[config.mk]
export PLATFORM = asap7
export DESIGN_NAME = solar_array
export DESIGN_NICKNAME = d
export VERILOG_FILES = /design/src/rtl/solar_pkg.sv /design/src/rtl/solar_channel.sv /design/src/rtl/solar_array.sv
export SDC_FILE = /design/constraint.sdc
export NUM_CORES = 1
export LEC_CHECK = 0
export BUFFER_PORTS_ARGS = -buffer_cell BUFx2_ASAP7_75t_R
export CELL_PAD_IN_SITES_DETAIL_PLACEMENT = 1
export CELL_PAD_IN_SITES_GLOBAL_PLACEMENT = 2
export CORE_ASPECT_RATIO = 0.8
export CORE_MARGIN = 1
export CORE_UTILIZATION = 38
export CORNER = BC
export DETAILED_ROUTE_END_ITERATION = 8
export PLACE_DENSITY = 0.84
export SETUP_SLACK_MARGIN = 50.0
export SLEW_MARGIN = 10
export SYNTH_ARGS = -nofsm -noshare
export SYNTH_HDL_FRONTEND = slang
export SYNTH_HIERARCHICAL = 1
export SYNTH_MINIMUM_KEEP_SIZE = 0
export SYNTH_SLANG_ARGS = --single-unit
[constraint.sdc]
# times in ps, capacitances in fF
create_clock -name clk -period 400 [get_ports clk]
set_clock_uncertainty 5 [all_clocks]
set_input_delay 20 -clock clk [delete_from_list [all_inputs] [get_ports clk]]
set_output_delay 20 -clock clk [all_outputs]
set_load 0.5 [all_outputs]
[src/rtl/solar_pkg.sv]
// Shared types and default constants for the multi-panel solar tracker.
package solar_pkg;

  // Per-channel tracking state, exported on state_o as 2-bit fields
  typedef enum logic [1:0] {
    S_OFF   = 2'b00,
    S_NIGHT = 2'b01,
    S_DAY   = 2'b10,
    S_STOW  = 2'b11
  } state_t;

  localparam int DEF_N_PANELS    = 4;
  localparam int DEF_ANGLE_W     = 16;     // 2^ANGLE_W is one full turn
  localparam int DEF_ANGLE_INIT  = 16384;  // quarter turn
  localparam int DEF_DELTA       = 2447;   // ~0.2346 rad per tick
  localparam int DEF_SUN_W       = 5;
  localparam int DEF_POWER_W     = 8;
  localparam int DEF_POWER_CONST = 120;

endpackage

[src/rtl/solar_channel.sv]
// One tracking channel: FSM, angle register and power register.
// Advances only on tick; an accepted write replaces the angle and nothing else.
module solar_channel
  import solar_pkg::*;
#(
  parameter int ANGLE_W     = DEF_ANGLE_W,
  parameter int ANGLE_INIT  = DEF_ANGLE_INIT,
  parameter int DELTA       = DEF_DELTA,
  parameter int POWER_W     = DEF_POWER_W,
  parameter int POWER_CONST = DEF_POWER_CONST
) (
  input  logic               clk,
  input  logic               rst,
  input  logic               tick,
  input  logic               en,
  input  logic               daylight,
  input  logic               wr,
  input  logic [ANGLE_W-1:0] wr_angle,
  output logic [ANGLE_W-1:0] angle,
  output logic [POWER_W-1:0] power,
  output state_t             state
);

  localparam logic [ANGLE_W-1:0] INIT_V  = ANGLE_W'(ANGLE_INIT);
  localparam logic [ANGLE_W-1:0] DELTA_V = ANGLE_W'(DELTA);
  // Upper edge of the "close enough to zero" window on the wrapped side
  localparam logic [ANGLE_W-1:0] STOW_HI = ANGLE_W'((1 << ANGLE_W) - DELTA);
  localparam logic [POWER_W-1:0] PWR_V   = POWER_W'(POWER_CONST);

  logic near_zero;
  assign near_zero = (angle <= DELTA_V) || (angle >= STOW_HI);

  // Channel FSM; a transition tick performs the leaving state's action,
  // except that the tick entering STOW does not move the panel.
  always_ff @(posedge clk) begin
    if (!rst) begin
      state <= S_OFF;
      angle <= INIT_V;
      power <= '0;
    end else if (wr) begin
      angle <= wr_angle;
    end else if (tick) begin
      case (state)
        S_OFF: begin
          power <= '0;
          if (en) state <= S_NIGHT;
        end
        S_NIGHT: begin
          power <= '0;
          if (!en) begin
            state <= S_STOW;
          end else begin
            angle <= angle + DELTA_V;
            if (daylight) state <= S_DAY;
          end
        end
        S_DAY: begin
          if (!en) begin
            state <= S_STOW;
            power <= '0;
          end else begin
            angle <= angle - DELTA_V;
            power <= PWR_V;
            if (!daylight) state <= S_NIGHT;
          end
        end
        S_STOW: begin
          power <= '0;
          if (near_zero) begin
            angle <= '0;
            state <= S_OFF;
          end else if (!angle[ANGLE_W-1]) begin
            angle <= angle - DELTA_V;
          end else begin
            angle <= angle + DELTA_V;
          end
        end
        default: state <= S_OFF;
      endcase
    end
  end

endmodule

[src/rtl/solar_array.sv]
// N-channel solar tracker: shared sun counter, write decode, power adder
// and the update-pulse pipeline around an array of solar_channel instances.
module solar_array
  import solar_pkg::*;
#(
  parameter int N_PANELS    = DEF_N_PANELS,
  parameter int ANGLE_W     = DEF_ANGLE_W,
  parameter int ANGLE_INIT  = DEF_ANGLE_INIT,
  parameter int DELTA       = DEF_DELTA,
  parameter int SUN_W       = DEF_SUN_W,
  parameter int POWER_W     = DEF_POWER_W,
  parameter int POWER_CONST = DEF_POWER_CONST
) (
  input  logic                                   clk,
  input  logic                                   rst,
  input  logic                                   tick,
  input  logic [N_PANELS-1:0]                    en,
  input  logic                                   wr_valid,
  output logic                                   wr_ready,
  input  logic [$clog2(N_PANELS)-1:0]            wr_chan,
  input  logic [ANGLE_W-1:0]                     wr_angle,
  output logic [N_PANELS*ANGLE_W-1:0]            angle_o,
  output logic [N_PANELS*POWER_W-1:0]            power_o,
  output logic [N_PANELS*2-1:0]                  state_o,
  output logic [POWER_W+$clog2(N_PANELS)-1:0]    total_power,
  output logic [SUN_W-1:0]                       sun_o
  ,output logic                                  upd
);

  localparam int TP_W   = POWER_W + $clog2(N_PANELS);
  localparam int STAGES = 1;

  logic [N_PANELS-1:0][ANGLE_W-1:0] angle;
  logic [N_PANELS-1:0][POWER_W-1:0] power;
  logic [N_PANELS-1:0][1:0]         state;
  logic [SUN_W-1:0]                 sun;
  logic                             daylight;
  logic                             wr_fire;
  logic [TP_W-1:0]                  psum;
  logic [STAGES:0]                  vld_pipe;

  // Writes are refused in tick cycles so a write and a tick never share an edge
  assign wr_ready = rst && !tick;
  assign wr_fire  = wr_valid && wr_ready;
  assign daylight = sun[SUN_W-1];

  assign angle_o = angle;
  assign power_o = power;
  assign state_o = state;
  assign sun_o   = sun;
  assign upd     = vld_pipe[STAGES];

  // Sun period counter, advancing once per tick
  always_ff @(posedge clk) begin
    if (!rst)      sun <= '0;
    else if (tick) sun <= sun + 1'b1;
  end

  for (genvar i = 0; i < N_PANELS; i++) begin : g_chan
    state_t st;
    assign state[i] = st;

    solar_channel #(
      .ANGLE_W    (ANGLE_W),
      .ANGLE_INIT (ANGLE_INIT),
      .DELTA      (DELTA),
      .POWER_W    (POWER_W),
      .POWER_CONST(POWER_CONST)
    ) u_chan (
      .clk     (clk),
      .rst     (rst),
      .tick    (tick),
      .en      (en[i]),
      .daylight(daylight),
      .wr      (wr_fire && (wr_chan == ($clog2(N_PANELS))'(i))),
      .wr_angle(wr_angle),
      .angle   (angle[i]),
      .power   (power[i]),
      .state   (st)
    );
  end

  // Zero-extended sum of all channel power fields
  always_comb begin
    psum = '0;
    for (int i = 0; i < N_PANELS; i++) psum = psum + TP_W'(power[i]);
  end

  // Registered total, one edge behind the power registers
  always_ff @(posedge clk) begin
    if (!rst) total_power <= '0;
    else      total_power <= psum;
  end

  // upd trails the tick by one edge so it lines up with the fresh total
  always_ff @(posedge clk) begin
    if (!rst) vld_pipe <= '0;
    else      vld_pipe <= {vld_pipe[STAGES-1:0], tick};
  end

endmodule

==> metrics, run 1 <==
DR iter-0 viols=between 200 and 300; gr usage total=0.101; Starting Density=0.383; max-slew violations=0; Die ar.=~450 µm²; period utilization=0.821; min setup slack post-route=71.5 ps; CP required=431 ps; # DRC=0; Layout Cells excl Fill=between 1000 and 1500; Root Driver=BUFx8; number of global-route vias before repair=10400; worst slew pin tran=between 100 and 150 ps; Pwr per Cell Area=7550 nW/µm²; Clock transition at path regs=about 15 ps; Fin. Hold Viols=0; fin crit period=329 ps; port buffer count=130; Worst VDD drop=2790 µV; top_reg_cell synth=DFFHQNx1; crit path max fanout=8; status=finished clean; clock sink count=93; synth unique cells=51; top cells by count, synth=148 x INVx1, 131 x AO21x1, 93 x DFFHQNx1, 72 x AND3x1, 68 x OA21x2; highest clock rate=3040 MHz; register area=27.1 µm²; Mean Syn Cell Area=0.115 µm²; area of the multi-input gates=93.2 µm²; Synth Cell Area=139 µm²; CTS tree=done; DR vias/cell=8.27; HPWL Detailed=about 2800 µm; GRT Residual Overflow=0; CP startpoint kind=register; Post-Place Worst Slack=34.1 ps; Synth area leaders=DFFHQNx1 20%, AO21x1 8.2%, XNOR2x2 5.7%; slew margin rel.=0.609; Inst Count DP=1358; count leader, synth=INVx1; CTS Buf Count=9; yosys warns=36; RSZ-0062 raised after global routing=no; maxcap violations=0; CTS H-tree lvls=3; Clock Latency Late Sink=45 ps; Final ANT Viol Nets=0; nets=1289; Die X=23.4 µm; first-pass GRT wire length=approximately 5700 µm; post-synth top area share=0.195; area grow syn2layout=4.04%; Setup TNS Final=0 ps; Final GP Congestion=0.569; largest net degree at the start of global routing=96; Seq/Total Area, Yosys=0.195; Inserted Diodes=0; final wirelength=3810 µm; critical path class=reg -> reg; asr flop ratio synth=0; routed len/inst=2.77 µm; post-synth top area cell=DFFHQNx1; Die Y=19.1 µm; I/O Pins=approximately 150; final setup fails=0; hold crit path type=in -> reg; share of layout cells above drive strength 1=0.383; Worst Setup End Kind=register; Std-Cell Rows=63; FF+latch count, synth=93; Leak=104 nW; Worst EP arrival=approximately 360 ps; CTS max path bufs=2; DR vias=approximately 11000; # fillers=2340; drt first pass iters=4; core area=between 300 and 400 µm²; cells after synthesis=1205
-- kinds of logic (layout without fill, tap and decap cells) --
group	after synthesis	in the layout	share of synthesized area
other	4	16	0.00126
buffers and inverters	276	311	0.134
adders and majority gates	22	22	0.0291
and+or+nand+nor	313	313	0.212
xor gates and xnor gates	64	64	0.0746
DFF	93	93	0.195
AOI/OAI and AO/OA	433	433	0.354
-- repair_timing --
item,in CTS,in global routing
hold buffers,1,0
endpoints found under the setup margin,1,0
setup buffers,3,0
hold endpoints to repair,1,0
gates resized for setup,0,0
-- where the power goes --
part           switching [W]  total, W  internal [W]
registers          0.0000352  0.000418      0.000383
clock network       0.000145  0.000311      0.000166
logic               0.000175  0.000363      0.000189
total               0.000355   0.00109      0.000738
-- layout make-up --
| type | instances | share of cell area |
|---|---|---|
| timing repair buffer | 141 | 0.0725 |
| sequential | 93 | 0.187 |
| inverter | 154 | 0.0472 |
| tie | 16 | 0.00484 |
| clock buffer | 13 | 0.0168 |
| clock inverter | 3 | 0.00191 |
| multi-input combinational | 832 | 0.644 |
| tap | 126 | 0.0254 |
-- flip-flops by register name, indices dropped and copies added, names as in the netlist --
name / count
g_chan.u_chan/power: 4
total_power: 10
sun_o: 5
g_chan.u_chan/angle: 64
g_chan.u_chan/state: 8
vld_pipe: 2
-- cells in the final DEF, fill, tap and decap left out, drive strengths merged, types with 21 or more instances in the layout --
cell and instances:
AO22 30, OR4 21, OA21 68, XNOR2 56, AND3 73, OR2 29
BUF 154, OAI21 45, INV 157, AO21 137, AOI21 22, AND2 56
NAND2 42, DFFHQN 93, NOR2 24, AND4 25, AO221 42, OR3 37
OA211 50
-- critical path, stage by stage (launching register included) --
cell,delay (ps)
DFFHQNx1,39
INVx1,36
FAx1,41
INVx1,15
FAx1,86
OA21x2,33
OR4x1,26
AND2x2,16
OAI21x1,6
AO21x2,15
-- metrics by stage --
stage	utilization	power [W]	hold slack (ps)	cell area, µm²
2_1_floorplan	-	0.000751	18.0	140
3_3_place_gp	0.390	0.000787	28.3	142
3_5_place_dp	0.390	0.000790	28.6	142
4_1_cts	0.399	0.00109	0.269	145
5_1_grt	0.399	0.00113	1.40	145
6_report	0.399	0.00109	3.88	145
-- metal layers --
metal	wire, µm	global-route usage	vias up
M7	0	0	-
M6	0	0	0
M5	105	0.0198	0
M4	330	0.0273	126
M3	1790	0.197	644
M2	1590	0.245	6379
M1	-	-	4243
-- path summary, 6_finish.rpt --
| kind | startpoint | endpoint | slack, ps | cells past startpoint |
|---|---|---|---|---|
| worst max-delay path | g_chan[0].u_chan/power[5]$_SDFFE_PN0P_ | total_power[8]$_SDFF_PN0_ | 71 | 9 |
| worst min-delay path | en[3] | g_chan[3].u_chan/power[5]$_SDFFE_PN0P_ | 4 | 3 |
| worst max register to register | g_chan[0].u_chan/power[5]$_SDFFE_PN0P_ | total_power[8]$_SDFF_PN0_ | 71 | 9 |
| worst min register to register | vld_pipe[0]$_SDFF_PN0_ | vld_pipe[1]$_SDFF_PN0_ | 28 | 1 |
Note: power is estimated with default switching activity, not from simulation.
==> run 2, diff against run 1 <==
CORE_UTILIZATION = 34   (was 38)
PLACE_DENSITY = 0.8   (was 0.84)
clock period = 290 ps   (was 400 ps; I/O delays follow)
==> metrics, run 2 (synthesized netlist as in run 1, its figures left out) <==
highest clock rate=3670 MHz; R2R Setup Slk=17 ps; critical path class=reg -> reg; final setup fails=0; Clock Latency Late Sink=roughly 45 ps; worst slew pin tran=112 ps; crit path cell chain=INVx3, BUFx6f, BUFx6f, FAx1, INVx1, FAx1, BUFx3, OA31x2, OR4x1, AND2x2, OAI21x1, AO21x2; number of global-route vias before repair=10600; min setup slack post-route=17.4 ps; Inst Count DP=1407; Leak=about 120 nW; largest net degree at the start of global routing=96; Inserted Diodes=0; CP required=322 ps; Final ANT Viol Nets=0; RSZ-0062 raised after global routing=yes; maxcap violations=0; CTS max path bufs=2; Pwr per Cell Area=9950 nW/µm²; HPWL Detailed=2950 µm; # DRC=0; CP bufs+invs=5; Slowest cell on crit path=DFFHQNx1; Starting Density=0.346; Final GP Congestion=0.552; CP max stage delay=45 ps; gr usage total=0.0956; hold crit path type=in -> reg; CTS tree=done; CTS Buf Count=9; most common cell after layout, fill and taps aside=INVx1; first-pass GRT wire length=5950 µm; Die ar.=494 µm²; DR vias=11800; DR iter-0 viols=271; share of layout cells above drive strength 1=0.430; nets=1373; Worst VDD drop=3110 µV; Die X=24.6 µm; GRT Residual Overflow=0; slew margin rel.=0.649; routed wl M4=348 µm; clock sink count=93; CP delay by family, top=buffers and inverters; status=finished clean; I/O Pins=147; Post-Place Worst Slack=-13.4 ps; CTS H-tree lvls=3; fin crit period=273 ps; area grow syn2layout=9.95%; Placed Area=146 µm²; Worst EP arrival=304 ps; Root Driver=BUFx8; core area=402 µm²; Die Y=20.1 µm; # fillers=2565; max-slew violations=0; Layout Cells excl Fill=1468; DR top layer=M5; period utilization=0.940; final wirelength=4010 µm; port buffer count=130; CP startpoint kind=register; Std-Cell Rows=66; Worst Setup End Kind=register; Largest regs=g_chan.u_chan/angle: 64 flops, total_power: 10 flops, g_chan.u_chan/state: 8 flops; M3 Wirelength=1850 µm; DR vias/cell=just over 8; routed len/inst=2.73 µm; DRT M2 WL=1700 µm; Final Cell Area=153 µm²; Biggest register=g_chan.u_chan/angle; drt first pass iters=4; crit path max fanout=4; Setup TNS Final=0 ps; commonest cells after routing, fill and taps aside=145 x INVx1, 138 x BUFx2, 131 x AO21x1; Clock transition at path regs=14 ps; Fin. Hold Viols=0; Largest register FFs=64
[run 2: worst register-to-register path, delay by kind of cell (launching register included)]
| kind | cells | stage delay [ps] |
|---|---|---|
| buf+inv | 5 | 78 |
| simple gates | 2 | 43 |
| compound gates | 3 | 42 |
| flops | 1 | 45 |
| fa+ha+maj | 2 | 53 |
[run 2: metrics by stage]
stage                util  power, W  hold WS, ps
floorplan               -   0.00104         12.5
global placement    0.362   0.00110         29.2
detailed placement  0.362   0.00111         29.2
CTS                 0.376   0.00151        0.285
global route        0.380   0.00157         1.62
finish              0.380   0.00152         3.73
[run 2: per-layer routing]
metal  vias to the layer above  GRT usage
M2                        6664      0.237
M3                         630      0.185
M7                           -          0
M5                           0     0.0180
M6                           0          0
M1                        4413          -
M4                         118     0.0240
[run 2: path summary, 6_finish.rpt]
check                                                         endpoint                                    from  cells past startpoint
worst min-delay path            g_chan[0].u_chan/angle[2]$_SDFFE_PN0P_                             wr_angle[2]                      3
worst max-delay path                         total_power[8]$_SDFF_PN0_  g_chan[0].u_chan/power[5]$_SDFFE_PN0P_                     12
worst min register to register                  vld_pipe[1]$_SDFF_PN0_                  vld_pipe[0]$_SDFF_PN0_                      1
worst max register to register               total_power[8]$_SDFF_PN0_  g_chan[0].u_chan/power[5]$_SDFFE_PN0P_                     12
[run 2: layout make-up]
| class | instances | area, µm² | area share |
|---|---|---|---|
| multi-input cells | 833 | 93.3 | 0.610 |
| tie cells | 16 | 0.700 | 0.00458 |
| well taps | 132 | 3.85 | 0.0252 |
| repair buffers | 224 | 18.4 | 0.120 |
| inverters | 154 | 6.91 | 0.0452 |
| clock buffers | 14 | 2.35 | 0.0154 |
| clock inverters | 2 | 0.146 | 0.000954 |
| flip-flops and latches | 93 | 27.2 | 0.178 |
[run 2: power breakdown]
| part | internal, W | switching, W |
|---|---|---|
| Sequential | 0.000529 | 0.0000342 |
| Combinational | 0.000289 | 0.000266 |
| Clock | 0.000211 | 0.000193 |
| Total | 0.00103 | 0.000493 |
[run 2: repair_timing]
item,CTS,global route
hold endpoints to repair,8,0
pin swaps,11,27
resized for setup,10,5
hold buffers,7,0
setup buffers,21,16
gates cloned,0,1
setup endpoints to repair,15,29
==> run 3, diff against run 2 <==
BUFFER_PORTS_ARGS = unset   (was -buffer_cell BUFx2_ASAP7_75t_R)
CORE_UTILIZATION = 37   (was 34)
DONT_BUFFER_PORTS = 1   (was unset)
SETUP_SLACK_MARGIN = 40.0   (was 50.0)
==> metrics, run 3 (synthesized netlist as in run 1, its figures left out) <==
Reg power frac=0.380; clock sink count=93; Clk network pwr share=0.273; fin crit period=270 ps; Largest regs=g_chan.u_chan/angle: 64 flops, total_power: 10 flops, g_chan.u_chan/state: 8 flops; CP required=324 ps; period utilization=0.929; GRT Residual Overflow=0; max-slew violations=0; hold crit path type=in -> reg; core area=367 µm²; critical path class=reg -> reg; Die Y=19.3 µm; commonest cells after routing, fill and taps aside=145 x INVx1, 131 x AO21x1, 101 x BUFx2; CTS max path bufs=2; port buffer count=0; crit path max fanout=5; Std-Cell Rows=63; Largest register FFs=64; Worst EP arrival=~300 ps; Starting Density=0.378; Net Sw Frac=0.322; Gate power share=0.347; DR vias=11700; number of global-route vias before repair=10600; I/O Pins=147; switching power=0.000480 W; routed len/inst=2.96 µm; nets=1315; Pwr per Cell Area=10100 nW/µm²; Setup TNS Final=0 ps; Die ar.=458 µm²; first-pass GRT wire length=6100 µm; largest net degree at the start of global routing=57; most common cell after layout, fill and taps aside=INVx1; Worst Setup End Kind=register; CTS Buf Count=9; Die X=roughly 24 µm; Leak=110 nW; gr usage total=0.109; Clock transition at path regs=15 ps; CTS tree=done; Fin. Hold Viols=0; maxcap violations=0; Biggest register=g_chan.u_chan/angle; CP startpoint kind=register; internal power=0.00101 W; share of layout cells above drive strength 1=0.404; Inserted Diodes=0; Final GP Congestion=0.575; status=finished clean; highest clock rate=3710 MHz; worst slew pin tran=171 ps; Layout Cells excl Fill=1404; final wirelength=4160 µm; CTS H-tree lvls=3; Clock Latency Late Sink=46 ps; final setup fails=0; area grow syn2layout=6.27%; Root Driver=BUFx8; Worst VDD drop=between 5000 and 6000 µV; Final ANT Viol Nets=0; DR iter-0 viols=348; drt first pass iters=4; HPWL Detailed=2830 µm; slew margin rel.=0.467; Inst Count DP=roughly 1300; DR vias/cell=around 8.3; # DRC=0; RSZ-0062 raised after global routing=yes
==> run 3: per-layer routing <==
layer	global-route usage	vias up	wire length, µm
M7	0	-	0
M5	0.0236	4	150
M3	0.212	644	1930
M4	0.0407	150	423
M1	-	4296	-
M2	0.253	6625	1660
M6	0	0	0
==> run 3: power groups by stage <==
stage	clock network (W)	logic (W)	registers (W)
2_1_floorplan	0	0.000471	0.000565
3_3_place_gp	0	0.000456	0.000582
3_5_place_dp	0	0.000459	0.000582
4_1_cts	0.000415	0.000508	0.000566
5_1_grt	0.000431	0.000539	0.000569
6_report	0.000407	0.000516	0.000567
==> run 3: what timing repair did <==
action / 4_1_cts / 5_1_grt
resized for setup: 3 / 9
setup buffers: 16 / 7
pin swaps: 9 / 16
endpoints found under the hold margin: 89 / 0
setup endpoints to repair: 6 / 34
hold buffers: 99 / 0
==> run 3: final timing paths <==
check | start | to | slack [ps] | depth (start not counted)
max | g_chan[1].u_chan/power[5]$_SDFFE_PN0P_ | total_power[8]$_SDFF_PN0_ | 20 | 10
min | wr_angle[0] | g_chan[1].u_chan/angle[0]$_SDFFE_PN0P_ | 2 | 3
max reg2reg | g_chan[1].u_chan/power[5]$_SDFFE_PN0P_ | total_power[8]$_SDFF_PN0_ | 20 | 10
min reg2reg | vld_pipe[0]$_SDFF_PN0_ | vld_pipe[1]$_SDFF_PN0_ | 41 | 2
==> run 3: final cells by class <==
cell class	instances	area, µm²
clock buffer	14	2.39
clock inverter	2	0.146
fill	2356	220
inverter	154	6.88
multi-input combinational	832	93.2
sequential	93	27.2
tap	126	3.67
tie	16	0.700
timing repair buffer	167	13.5
==> run 3: critical path: stages, from the launching register on <==
cell and delay [ps]:
DFFHQNx1 45, INVx3 14, FAx1 42, INVx1 13
FAx1 35, BUFx3 18, XNOR2x2 26, OR4x1 26
AND2x2 17, OAI21x1 6, AO21x2 15
==> run 3: through the flow <==
step,util,hold slack [ps],total power (W),setup slack (ps),instance area (µm²)
floorplan,-,12.5,0.00104,-0.628,140
global placement,0.369,15.7,0.00104,-10.2,136
detailed placement,0.369,17.0,0.00104,-21.1,136
CTS,0.400,0.0701,0.00149,22.0,147
global route,0.402,-0.133,0.00154,14.0,148
finish,0.402,1.75,0.00149,20.5,148
